<file path="config.mk">
export PLATFORM = ihp-sg13g2
export DESIGN_NAME = vec_pipe_scoreboard
export DESIGN_NICKNAME = d
export VERILOG_FILES = /design/src/rtl/vec_pipe_scoreboard.sv
export SDC_FILE = /design/constraint.sdc
export NUM_CORES = 1
export LEC_CHECK = 0
export ABC_AREA = 1
export CAP_MARGIN = 20
export CORE_AREA = 17 17 181 184
export CTS_CLUSTER_DIAMETER = 60
export DETAILED_ROUTE_END_ITERATION = 7
export DIE_AREA = 0 0 198 201
export DONT_BUFFER_PORTS = 1
export PLACE_DENSITY = 0.75
export SYNTH_ARGS = -nofsm -noshare
export SYNTH_HDL_FRONTEND = slang
export SYNTH_SLANG_ARGS = --single-unit
</file>
<file path="constraint.sdc">
create_clock -name clk -period 1.5 [get_ports clk]
set_input_delay 0 -clock clk [delete_from_list [all_inputs] [get_ports clk]]
set_output_delay 0 -clock clk [all_outputs]
set_load 0.02 [all_outputs]
</file>
<file path="src/rtl/vec_pipe_scoreboard.sv">
// Vector-op carrier pipe with per-register RAW scoreboard; DEPTH cycles issue-to-retire, 1 op/cycle.
// Backpressure: out_ready stalls fill bubbles upstream; in_ready drops on a full pipe, a source hazard or flush.
module vec_pipe_scoreboard #(
  parameter int REG_W    = 8,
  parameter int LANES    = 4,
  parameter int SEL_BITS = 4,
  parameter int DEPTH    = 3,
  parameter int CTRL_W   = 8
) (
  input  logic                      clk,
  input  logic                      rst,
  input  logic                      in_valid,
  output logic                      in_ready,
  input  logic [SEL_BITS-1:0]       in_rs1,
  input  logic                      in_rs1_used,
  input  logic [SEL_BITS-1:0]       in_rs2,
  input  logic                      in_rs2_used,
  input  logic [SEL_BITS-1:0]       in_rd,
  input  logic                      in_rd_we,
  input  logic [CTRL_W-1:0]         in_ctrl,
  input  logic [LANES*REG_W-1:0]    in_data,
  input  logic                      flush,
  output logic                      out_valid,
  input  logic                      out_ready,
  output logic [SEL_BITS-1:0]       out_rd,
  output logic                      out_rd_we,
  output logic [CTRL_W-1:0]         out_ctrl,
  output logic [LANES*REG_W-1:0]    out_data,
  output logic                      raw_stall,
  output logic                      busy
);

  localparam int DATA_W = LANES * REG_W;
  localparam int NREG   = 1 << SEL_BITS;
  localparam int CNT_W  = $clog2(DEPTH + 1);

  typedef struct packed {
    logic [SEL_BITS-1:0] rd;
    logic                rdWe;
    logic [CTRL_W-1:0]   ctrl;
    logic [DATA_W-1:0]   data;
  } opT;

  opT               stage [DEPTH];
  logic [DEPTH-1:0] stageVld;
  logic [DEPTH-1:0] adv;
  logic [CNT_W-1:0] cnt [NREG];
  logic [NREG-1:0]  incVec;
  logic [NREG-1:0]  decVec;
  logic             hit;
  logic             accept;
  logic             retire;
  opT               issueOp;

  // adv[i]: stage i may hand its contents downstream this cycle.
  always_comb begin
    logic room;
    room           = out_ready || !stageVld[DEPTH-1];
    adv            = '0;
    adv[DEPTH-1]   = room;
    for (int i = DEPTH - 2; i >= 0; i--) begin
      room   = room || !stageVld[i+1];
      adv[i] = room;
    end
  end

  // No bypass: a source whose writer retires this cycle still counts as pending.
  assign hit       = (in_rs1_used && cnt[in_rs1] != '0) || (in_rs2_used && cnt[in_rs2] != '0);
  assign in_ready  = adv[0] && !hit && !flush;
  assign accept    = in_valid && in_ready;
  assign raw_stall = in_valid && hit && !flush;
  assign retire    = stageVld[DEPTH-1] && out_ready;

  assign issueOp = '{rd: in_rd, rdWe: in_rd_we, ctrl: in_ctrl, data: in_data};

  always_ff @(posedge clk or negedge rst) begin
    if (!rst) begin
      stageVld <= '0;
      for (int i = 0; i < DEPTH; i++) stage[i] <= '0;
    end else if (flush) begin
      stageVld <= '0;
    end else begin
      for (int i = DEPTH - 1; i > 0; i--) begin
        if (adv[i-1]) begin
          stage[i]    <= stage[i-1];
          stageVld[i] <= stageVld[i-1];
        end
      end
      if (adv[0]) begin
        stageVld[0] <= accept;
        if (accept) stage[0] <= issueOp;
      end
    end
  end

  assign incVec = (accept && in_rd_we) ? (NREG'(1) << in_rd) : '0;
  assign decVec = (retire && stage[DEPTH-1].rdWe) ? (NREG'(1) << stage[DEPTH-1].rd) : '0;

  // A retire during flush is delivered, but the clear wins over its decrement.
  always_ff @(posedge clk or negedge rst) begin
    if (!rst) begin
      for (int r = 0; r < NREG; r++) cnt[r] <= '0;
    end else if (flush) begin
      for (int r = 0; r < NREG; r++) cnt[r] <= '0;
    end else begin
      for (int r = 0; r < NREG; r++) begin
        if (incVec[r] && !decVec[r]) cnt[r] <= cnt[r] + CNT_W'(1);
        else if (decVec[r] && !incVec[r]) cnt[r] <= cnt[r] - CNT_W'(1);
      end
    end
  end

  assign out_valid = stageVld[DEPTH-1];
  assign out_rd    = stage[DEPTH-1].rd;
  assign out_rd_we = stage[DEPTH-1].rdWe;
  assign out_ctrl  = stage[DEPTH-1].ctrl;
  assign out_data  = stage[DEPTH-1].data;
  assign busy      = |stageVld;

endmodule
</file>
==> results of run 1 <==
==> path summary, 6_finish.rpt <==
check                                from    endpoint  depth (start not counted)
worst max-delay path              cnt[25]      cnt[5]                         16
worst min-delay path                  rst  stage[131]                          0
worst max register to register    cnt[25]      cnt[5]                         16
worst min register to register  stage[78]   stage[78]                          2
max in group asynchronous             rst     cnt[26]                          1
min in group clk                 in_rd[3]     cnt[15]                          6
==> what timing repair did <==
item                       CTS  global route
hold buffers                50             9
hold endpoints to repair   227            35
resized for setup           55           104
setup buffers               12            27
pin swaps                   17            26
setup endpoints to repair   71            87
==> per-layer routing <==
metal	GRT usage	wire (um)	vias to the layer above
Metal4	0.000790	1200	2
Metal1	-	-	3384
Metal3	0.144	12700	184
Metal2	0.239	16700	3101
Metal5	0	5	-
==> flip-flops by register name (all words and copies together) (netlist names) <==
signal,cells
cnt,32
out_rd,4
out_data,32
stageVld,3
out_ctrl,8
stage,90
out_rd_we,1
==> critical path, stage by stage (launching register included) <==
cell	delay, ns
sg13g2_dfrbpq_1	0.17
sg13g2_nand2b_2	0.13
sg13g2_nand2_2	0.05
sg13g2_nand3_1	0.08
sg13g2_nand3_1	0.05
sg13g2_nand3_1	0.07
sg13g2_nand3_1	0.07
sg13g2_nand3_1	0.14
sg13g2_buf_1	0.11
sg13g2_inv_2	0.04
sg13g2_nand2_2	0.08
sg13g2_nor3_2	0.12
sg13g2_buf_2	0.12
sg13g2_nand3_1	0.15
sg13g2_a21oi_1	0.12
sg13g2_nand2_1	0.07
sg13g2_nand2_1	0.04
==> cells in the mapped netlist, drive strengths merged <==
cell / n / share of area
a21o: 1 / 0.00086
a21oi: 51 / 0.031
buf: 84 / 0.047
dfrbpq: 170 / 0.56
inv: 84 / 0.033
mux2: 40 / 0.049
nand2: 133 / 0.065
nand2b: 45 / 0.028
nand3: 86 / 0.053
nand3b: 4 / 0.0034
nand4: 21 / 0.015
nor2: 58 / 0.029
nor3: 18 / 0.012
o21ai: 69 / 0.042
xnor2: 24 / 0.024
xor2: 4 / 0.0039
==> cell type report <==
cell class,count,share of cell area
repair buffers,213,0.151
flip-flops and latches,170,0.444
multi-input cells,554,0.296
inverters,84,0.0262
clock inverters,10,0.00290
clock buffers,49,0.0801
==> stage by stage <==
stage          setup WS [ns]  hold slack [ns]  setup TNS, ns
2_1_floorplan        -0.0295           0.0931        -0.0885
3_3_place_gp          -0.161           0.0666          -6.96
3_5_place_dp          -0.210           0.0677          -8.95
4_1_cts               -0.202           -0.182          -4.92
5_1_grt               -0.398           0.0106         -14.54
6_report              -0.234           -0.208          -6.24
==> cells by family after synthesis <==
| logic type | share of synthesized area |
|---|---|
| xor+xnor | 0.0275 |
| compound gates | 0.0746 |
| flops | 0.564 |
| buf+inv | 0.0796 |
| simple gates | 0.205 |
| mux | 0.0491 |
==> power groups by stage <==
| stage | registers, mW | logic (mW) | clock network (mW) |
|---|---|---|---|
| 6_report | 7.84 | 1.61 | 4.69 |
| 5_1_grt | 7.92 | 1.77 | 4.92 |
| 4_1_cts | 7.83 | 1.37 | 4.69 |
| 3_5_place_dp | 7.87 | 1.20 | 0 |
| 3_3_place_gp | 7.84 | 1.15 | 0 |
| 2_1_floorplan | 7.58 | 1.19 | 0 |
==> out/metrics.cfg, run 1 <==
[floorplan]
rows=43
placeableCoreArea_mm2=0.0266
die_y_um=201
die-width_um=198
initial_utilization=0.555
tap_cells=0
top_level_ports=109
die-area_mm2=0.0398

[power]
peakVddDrop_mv=16.8
leakage_nw=667
internal_power_mw=11.3
power.switching_fraction=0.200
switching_power_mw=2.83
pwr-share-clk=0.332
pwr-share-comb=0.114
seq_power_share=0.555
post-layout-total-power_mw=14.1
power_density_mw_per_mm2=753

[global_route]
grt_remaining_overflow=0
grt_start_max_net_pins=171
grt_pass1_vias=6398
global_route_wire_length_before_repair_um=43200
gr-usage-all-layers=0.0931
antenna_found_initial=0

[clocking]
cts_inserted_buffers=49
clk_transition_reported_paths_ns=0.03
buffer_levels_on_the_longest_clock_path=3
clockRootBuffer=sg13g2_buf_8
worstSkewPairLatency_ns=0.38
numClockSinks=170
cts.htree.levels=5
clock_tree_from_tritoncts=built

[run_status]
failed_checks=negative hold slack, max-fanout violations, negative setup slack
outcome=finished with violations

[timing]
final.setup.worst_slack_ns=-0.234
layout_min_cycle_time_ns=1.73
fin_crit_sh=1.16
worst_slew_margin_rel=0.796
rsz0062_at_grt=true
final-max-slew-violation-count=0
worst_clock_skew_ns=0.0215
fin_worst_hold_slack_ns=-0.208
fanout_violations=4
worst_pin_slew_ns=0.510
fmax_mhz=577
setup_viol=35
hold_viol=113

[layout]
multi_input_comb_area_mm2=0.00556
layout.cells.most_common_list=sg13g2_dfrbpq_1, sg13g2_nand2_1, sg13g2_buf_1
fillers=1107
regArea_mm2=0.00834
layout.cells.most_common=sg13g2_dfrbpq_1
layout.nets=1132
stdcell_area_mm2=0.0188
finalCoreUtilization=0.706
final_layout_size_suffix_gt1_frac=0.167
areaGrowthSynthToFinish_pct=27.2
final-instance-count-excl-fill=1080
antenna_cells_inserted=0

[synth]
synth_area_mm2=0.0148
yosysWarnings=1
synth_sequential_area_ratio=0.564
number_of_synthesized_register_bits=170
netlist_instances=892
mean_instance_size_in_the_synthesized_netlist_um2=16.6
syn_nets=952
yosys.cell_types.count=23

[placed_design]
dp.final_hpwl_um=18600
dpl-instance-area_mm2=0.0150
io_buf_count=0
dp_cells=926
routabilityCongestion=0.492

[worst_setup_path]
critPathKind=register to register
cp.arrival_ns=1.97
startpoint_type=register
regToRegSetupSlack_ns=-0.23
critPathCaptureType=register
timing.critical_path.required_ns=1.74
critical_path.max_fanout=4

[detailed_routing]
routedWlPerCell_um=28.4
detailed_route_vias_per_instance=6.18
drt-pass1-iter-count=4
drt-total-wl_um=30600
route.detailed.drc=0
route.antenna.remaining_nets=0
dr.first_iter.drc_count=407
num_vias=6671

[job]
timing.max_cap.violations=0

[hold_path]
hold_class=input pin to async pin

Note: power is estimated with default switching activity, not from simulation.
==> inputs of run 2 (changes only) <==
--- a/config.mk
+++ b/config.mk
@@ -12,6 +12,7 @@
 export DETAILED_ROUTE_END_ITERATION = 7
 export DIE_AREA = 0 0 198 201
 export DONT_BUFFER_PORTS = 1
+export MAX_ROUTING_LAYER = Metal4
 export PLACE_DENSITY = 0.75
 export SYNTH_ARGS = -nofsm -noshare
 export SYNTH_HDL_FRONTEND = slang
==> run 2 against run 1 <==
  * The run still ends with negative hold slack, max-fanout violations, negative setup slack unresolved
  * Combinational power barely moved
  * Critical endpoint is now cnt[2]
  * Sequential share of layout area increased by 0.12 points
  * Power decreased by 0.16%
==> out/metrics.cfg, run 2 (synthesized netlist as in run 1, its figures left out) <==
[layout]
areaGrowthSynthToFinish_pct=26.9
fillers=1108  ; +0.090%
layout.cells.most_common_list=sg13g2_dfrbpq_1, sg13g2_nand2_1, sg13g2_buf_1
final-instance-count-excl-fill=1071  ; -0.83%
largest_register=stage
antenna_cells_inserted=0  ; unchanged
layout.nets=1123  ; -0.80%
final_layout_size_suffix_gt1_frac=0.176  ; +0.00980
largest_register_ff_count=90  ; unchanged
layout.cells.most_common=sg13g2_dfrbpq_1

[clocking]
cts_inserted_buffers=49  ; unchanged
cts.htree.levels=5  ; unchanged
worstSkewPairLatency_ns=0.37  ; about the same
buffer_levels_on_the_longest_clock_path=3  ; unchanged
numClockSinks=170  ; unchanged
clk_transition_reported_paths_ns=0.03  ; about the same
clockRootBuffer=sg13g2_buf_8
clock_tree_from_tritoncts=built

[global_route]
grt_remaining_overflow=0  ; unchanged
global_route_wire_length_before_repair_um=43400  ; +0.46%
gr-usage-all-layers=0.130  ; +0.0365
grt_pass1_vias=6428  ; +0.47%
antenna_found_initial=0  ; unchanged
grt_start_max_net_pins=171  ; unchanged

[worst_setup_path]
worst_r2r_endpoint=cnt[2]
critPathKind=register to register
cp_cell_sequence=inv_2 -> nand2b_1 -> nand2_1 -> nand3_1 -> nand3_1 -> nand3_1 -> nand3_1 -> nand3_1 -> nor3_2 -> buf_2 -> buf_2 -> nand3_1 -> nand2b_1 -> nand3_1 -> nand2b_1 -> nand2_1
reg2reg_from=cnt[28]
worst-r2r-cell-count=16  ; unchanged
critPathCaptureType=register
timing.critical_path.required_ns=1.75  ; about the same
critPathMaxStageDelay_ns=0.22  ; +0.05 ns
critical_path.max_fanout=8  ; +4
cp.arrival_ns=2.01  ; +0.04 ns
startpoint_type=register
critical_path_buf_inv_count=3  ; unchanged
crit_path_top_delay_cell=sg13g2_nor3_2
critPathMostFrequentCell=sg13g2_nand3_1
regToRegSetupSlack_ns=-0.26  ; -0.02 ns
critical_path.top_delay_family=simple AND/OR/NAND/NOR gates

[timing]
fin_worst_hold_slack_ns=-0.251  ; -0.0427 ns
final.setup.worst_slack_ns=-0.255  ; -0.0215 ns
worst_slew_margin_rel=0.841  ; +0.0448
worst_pin_slew_ns=0.398  ; -0.112 ns
worst_clock_skew_ns=0.0149  ; -0.00656 ns
fanout_violations=1  ; -3
fmax_mhz=570  ; -1.2%
layout_min_cycle_time_ns=1.76  ; +0.0215 ns
fin_crit_sh=1.17  ; +0.0144
rsz0062_at_grt=true
hold_viol=170  ; +50%
final-max-slew-violation-count=0  ; unchanged
setup_viol=33  ; -5.7%

[run_status]
failed_checks=negative hold slack, max-fanout violations, negative setup slack
outcome=finished with violations

[detailed_routing]
metal4_wirelength_um=1120  ; -6.8%
metal3_length_um=12500  ; -1.9%
routedWlPerCell_um=28.0  ; -1.3%
top_signal_layer_used=Metal4
route.detailed.drc=0  ; unchanged
drt-pass1-iter-count=6  ; +2
route.antenna.remaining_nets=0  ; unchanged
wirelength_metal2_um=16400  ; -1.9%
num_vias=6592  ; -1.2%
dr.first_iter.drc_count=429  ; +5.4%
drt-total-wl_um=30000  ; -2.1%
detailed_route_vias_per_instance=6.15  ; -0.35%

[floorplan]
rows=43  ; unchanged
tap_cells=0  ; unchanged
die-area_mm2=0.0398  ; unchanged
placeableCoreArea_mm2=0.0266  ; unchanged
die_y_um=201  ; unchanged
top_level_ports=109  ; unchanged
die-width_um=198  ; unchanged
initial_utilization=0.555  ; unchanged

[power]
post-layout-total-power_mw=14.1  ; -0.16%
power_density_mw_per_mm2=753  ; about the same
peakVddDrop_mv=13.1  ; -22%
leakage_nw=670  ; +0.45%

[placed_design]
io_buf_count=0  ; unchanged
dp.final_hpwl_um=18600  ; unchanged
pre_cts_slack_ns=-0.210  ; unchanged
dp_cells=926  ; unchanged
routabilityCongestion=0.613  ; +24%

[job]
timing.max_cap.violations=0  ; unchanged

[hold_path]
hold_class=input pin to async pin

==> run 2: layout make-up <==
type	count	area (um2)	share of cell area
timing repair buffer	204	2760	0.147
clock inverter	10	54.4	0.00291
sequential	170	8340	0.445
clock buffer	49	1500	0.0803
multi-input combinational	554	5590	0.298
inverter	84	492	0.0262
==> run 2: layer usage <==
metal,vias to the layer above,GRT usage
Metal1,3368,-
Metal2,3042,0.241
Metal4,0,0.000790
Metal5,-,-
Metal3,182,0.143
==> run 2: worst max-delay path by stage <==
stage | from | end | slack, ns | depth (start not counted)
final | cnt[28] | cnt[2] | -0.26 | 16
after CTS | cnt[24] | cnt[19] | -0.20 | 16
after global placement | cnt[24] | cnt[10] | -0.16 | 18
after global routing | cnt[25] | cnt[2] | -0.44 | 15
after floorplan | cnt[22] | cnt[11] | -0.03 | 16
after detailed placement | cnt[24] | cnt[4] | -0.21 | 18
==> run 2: worst reg2reg max path: stages (launching register included) <==
cell and delay [ns]:
sg13g2_dfrbpq_2 0.18, sg13g2_inv_2 0.03, sg13g2_nand2b_1 0.08, sg13g2_nand2_1 0.05, sg13g2_nand3_1 0.08, sg13g2_nand3_1 0.05
sg13g2_nand3_1 0.07, sg13g2_nand3_1 0.06, sg13g2_nand3_1 0.14, sg13g2_nor3_2 0.22, sg13g2_buf_2 0.17, sg13g2_buf_2 0.10
sg13g2_nand3_1 0.06, sg13g2_nand2b_1 0.06, sg13g2_nand3_1 0.14, sg13g2_nand2b_1 0.12, sg13g2_nand2_1 0.04
==> run 2: repair_timing <==
action | 4_1_cts | 5_1_grt
endpoints found under the hold margin | 227 | 146
resized for setup | 55 | 113
endpoints found under the setup margin | 71 | 87
pin swaps | 17 | 28
setup buffers | 12 | 22
hold buffers | 50 | 2
==> run 2: where the power goes <==
part           total, mW  switching [mW]  internal (mW)
Sequential          7.84           0.530           7.31
Combinational       1.59           0.767          0.821
Clock               4.69            1.51           3.18
==> run 2: through the flow <==
stage | hold WS, ns | TNS (ns) | util | area (um2)
3_5_place_dp | 0.0677 | -8.95 | 0.562 | 15000
2_1_floorplan | 0.0931 | -0.0885 | - | 14800
6_report | -0.251 | -7.02 | 0.704 | 18700
4_1_cts | -0.182 | -4.92 | 0.667 | 17700
5_1_grt | -0.218 | -16.00 | 0.704 | 18700
3_3_place_gp | 0.0666 | -6.96 | 0.562 | 15000
==> inputs of run 3 (changes only) <==
--- a/config.mk
+++ b/config.mk
@@ -5,9 +5,9 @@
 export SDC_FILE = /design/constraint.sdc
 export NUM_CORES = 1
 export LEC_CHECK = 0
-export ABC_AREA = 1
 export CAP_MARGIN = 20
 export CORE_AREA = 17 17 181 184
+export CTS_BUF_LIST = sg13g2_buf_16
 export CTS_CLUSTER_DIAMETER = 60
 export DETAILED_ROUTE_END_ITERATION = 7
 export DIE_AREA = 0 0 198 201
==> run 3 against run 2 <==
  * The run still ends with negative hold slack, max-fanout violations, negative setup slack unresolved
  * Via count decreased by 15%
  * Sequential share of layout area decreased by 0.43 points
  * Clock power increased by 39%
  * Critical endpoint is now stage[124]
  * Largest cell class unchanged
==> out/metrics.cfg, run 3 <==
[power]
peakVddDrop_mv=16.5  ; +26%
leakage_nw=693  ; +3.5%
power_density_mw_per_mm2=835  ; +11%
post-layout-total-power_mw=15.8  ; +12%

[worst_setup_path]
cp.arrival_ns=1.75  ; -0.26 ns
critical_path.max_fanout=6  ; -2
timing.critical_path.required_ns=1.66  ; -0.09 ns
worst-r2r-cell-count=10  ; -6
startpoint_type=register
critPathCaptureType=register
critPathKind=register to register
regToRegSetupSlack_ns=-0.09  ; +0.16 ns
reg2reg_from=cnt[17]
worst_r2r_endpoint=stage[124]

[detailed_routing]
drt-pass1-iter-count=4  ; -2
routedWlPerCell_um=33.9  ; +21%
wirelength_metal2_um=16100  ; -1.9%
num_vias=5621  ; -15%
detailed_route_vias_per_instance=6.71  ; +9.0%
route.detailed.drc=0  ; unchanged
metal4_wirelength_um=1200  ; +6.9%
dr.first_iter.drc_count=382  ; -11%
drt-total-wl_um=28400  ; -5.1%
route.antenna.remaining_nets=0  ; unchanged
metal3_length_um=11200  ; -10%

[clocking]
clock_tree_from_tritoncts=built
cts_inserted_buffers=49  ; unchanged
buffer_levels_on_the_longest_clock_path=3  ; unchanged
numClockSinks=170  ; unchanged
worstSkewPairLatency_ns=0.29  ; -0.08 ns
cts.htree.levels=5  ; unchanged
clockRootBuffer=sg13g2_buf_16
clk_transition_reported_paths_ns=0.02  ; about the same

[global_route]
grt_start_max_net_pins=171  ; unchanged
antenna_found_initial=0  ; unchanged
grt_pass1_vias=5718  ; -11%
grt_remaining_overflow=0  ; unchanged
gr-usage-all-layers=0.129  ; -0.000615
global_route_wire_length_before_repair_um=42300  ; -2.6%

[timing]
worst_pin_slew_ns=0.747  ; +0.349 ns
fmax_mhz=628  ; +10%
setup_viol=58  ; +76%
final-max-slew-violation-count=0  ; unchanged
fin_worst_hold_slack_ns=-0.227  ; +0.0236 ns
hold_viol=117  ; -31%
layout_min_cycle_time_ns=1.59  ; -0.162 ns
rsz0062_at_grt=true
fin_crit_sh=1.06  ; -0.108
worst_clock_skew_ns=0.00541  ; -0.00949 ns
fanout_violations=4  ; +3
worst_slew_margin_rel=0.702  ; -0.139
fin_tns_setup_ns=-3.15  ; +3.87 ns
final.setup.worst_slack_ns=-0.0929  ; +0.162 ns

[synth]
largest_family_of_logic_cells_by_synthesized_area=multiplexers
area_contributors_post_synth=sg13g2_dfrbpq_1, sg13g2_mux2_1, sg13g2_buf_1
synth_area_mm2=0.0148  ; +0.49%
yosysWarnings=1  ; unchanged
number_of_synthesized_register_bits=170  ; unchanged
synthXorXnorAreaFrac=0.0176  ; -0.00991
post_synth_and_or_nand_nor_area_fraction=0.127  ; -0.0786
syn_nets=731  ; -23%
post-synth-top-count-cell=sg13g2_dfrbpq_1
netlist_instances=671  ; -25%
netlist_top_cells_count=sg13g2_dfrbpq_1, sg13g2_mux2_1, sg13g2_buf_1
synth_sequential_area_ratio=0.561  ; -0.00275
synth_compound_gate_area_share=0.0220  ; -0.0526
mux_cell_area_share_after_synthesis=0.207  ; +0.158
yosys.area.top_type_share=0.561  ; -0.00275
yosys.cell_types.count=32  ; +39%
mean_instance_size_in_the_synthesized_netlist_um2=22.1  ; +34%
yosys_most_used_dff=sg13g2_dfrbpq_1
synthDominantAreaCellType=sg13g2_dfrbpq_1

[floorplan]
tap_cells=0  ; unchanged
die-width_um=198  ; unchanged
die-area_mm2=0.0398  ; unchanged
initial_utilization=0.558  ; +0.00273
placeableCoreArea_mm2=0.0266  ; unchanged
rows=43  ; unchanged
top_level_ports=109  ; unchanged
die_y_um=201  ; unchanged

[layout]
largest_register_ff_count=90  ; unchanged
layout.nets=890  ; -21%
antenna_cells_inserted=0  ; unchanged
largest_register=stage
finalCoreUtilization=0.711  ; +0.00668
fillers=987  ; -11%
layout.cells.most_common_list=sg13g2_dfrbpq_1, sg13g2_mux2_1, sg13g2_dlygate4sd3_1
areaGrowthSynthToFinish_pct=27.4
final_layout_size_suffix_gt1_frac=0.148  ; -0.0285
layout.cells.most_common=sg13g2_dfrbpq_1

[placed_design]
dp.final_hpwl_um=17800  ; -4.3%
routabilityCongestion=0.647  ; +5.6%
io_buf_count=0  ; unchanged
pre_cts_slack_ns=-0.0927  ; +0.117 ns

[hold_path]
end_of_the_worst_hold_path=cnt[20]
hold_class=input pin to register
worst_hold_startpoint=flush
hold_path_cells=1

[job]
timing.max_cap.violations=0  ; unchanged

[run_status]
outcome=finished with violations
failed_checks=negative hold slack, max-fanout violations, negative setup slack

[run 3: cell types whose count changed after synthesis, sizes merged, moves of 38 or more]
cell    previous run  this run
nand3             86        17
o21ai             69        15
nand2            133        16
nand2b            45         7
mux2              40       161
inv               84         5
[run 3: what timing repair did]
item                       CTS  global route
setup endpoints to repair   42           111
hold endpoints to repair   250            92
setup buffers               11            10
pin swaps                    5            13
hold buffers                76             6
resized for setup           23            23
cloned                       0             0
[run 3: cells by family (layout without fill, tap and decap cells)]
family,count (synthesis),count (layout)
AOI/OAI and AO/OA,35,35
xor gates and xnor gates,18,18
and+or+nand+nor,194,194
muxes,165,165
DFF,170,170
buffers and inverters,89,256
[run 3: cell type report]
type | instances | area [um2] | area share
Clock buffer | 49 | 2220 | 0.118
Clock inverter | 10 | 54.4 | 0.00288
Inverter | 5 | 27.2 | 0.00144
Multi-Input combinational cell | 412 | 5600 | 0.296
Sequential cell | 170 | 8340 | 0.441
Timing Repair Buffer | 192 | 2670 | 0.141
[run 3: worst max-delay path, stage by stage (launching register included)]
cell	delay [ns]
sg13g2_dfrbpq_1	0.19
sg13g2_nor2_2	0.09
sg13g2_a21oi_1	0.09
sg13g2_mux4_1	0.21
sg13g2_a22oi_1	0.12
sg13g2_and2_2	0.16
sg13g2_nand3_1	0.16
sg13g2_buf_8	0.15
sg13g2_buf_16	0.09
sg13g2_buf_16	0.07
sg13g2_mux2_1	0.14
[run 3: how the worst max path moves through the flow]
stage / startpoint / endpoint / slack (ns) / depth (start not counted)
global placement: cnt[19] / cnt[21] / -0.04 / 9
floorplan: cnt[0] / stage[100] / 0.10 / 10
global route: cnt[21] / stage[100] / -0.15 / 10
CTS: cnt[29] / cnt[21] / -0.07 / 9
finish: cnt[17] / stage[124] / -0.09 / 10
detailed placement: cnt[1] / cnt[21] / -0.09 / 9
[run 3: layer usage]
metal	track usage	up-vias	part of all wire
Metal4	0.00316	0	0.042
Metal1	-	2774	-
Metal3	0.129	161	0.39
Metal2	0.255	2686	0.57
Metal5	-	-	0
[run 3: power breakdown]
group,switching [mW],internal [mW]
Combinational,0.417,0.776
Sequential,0.680,7.40
Clock,1.77,4.75
[run 3: through the flow]
step / instances / cell area (um2)
CTS: 823 / 18600
finish: 838 / 18900
detailed placement: 677 / 14700
global placement: 677 / 14700
global route: 838 / 18900
floorplan: 671 / 14800
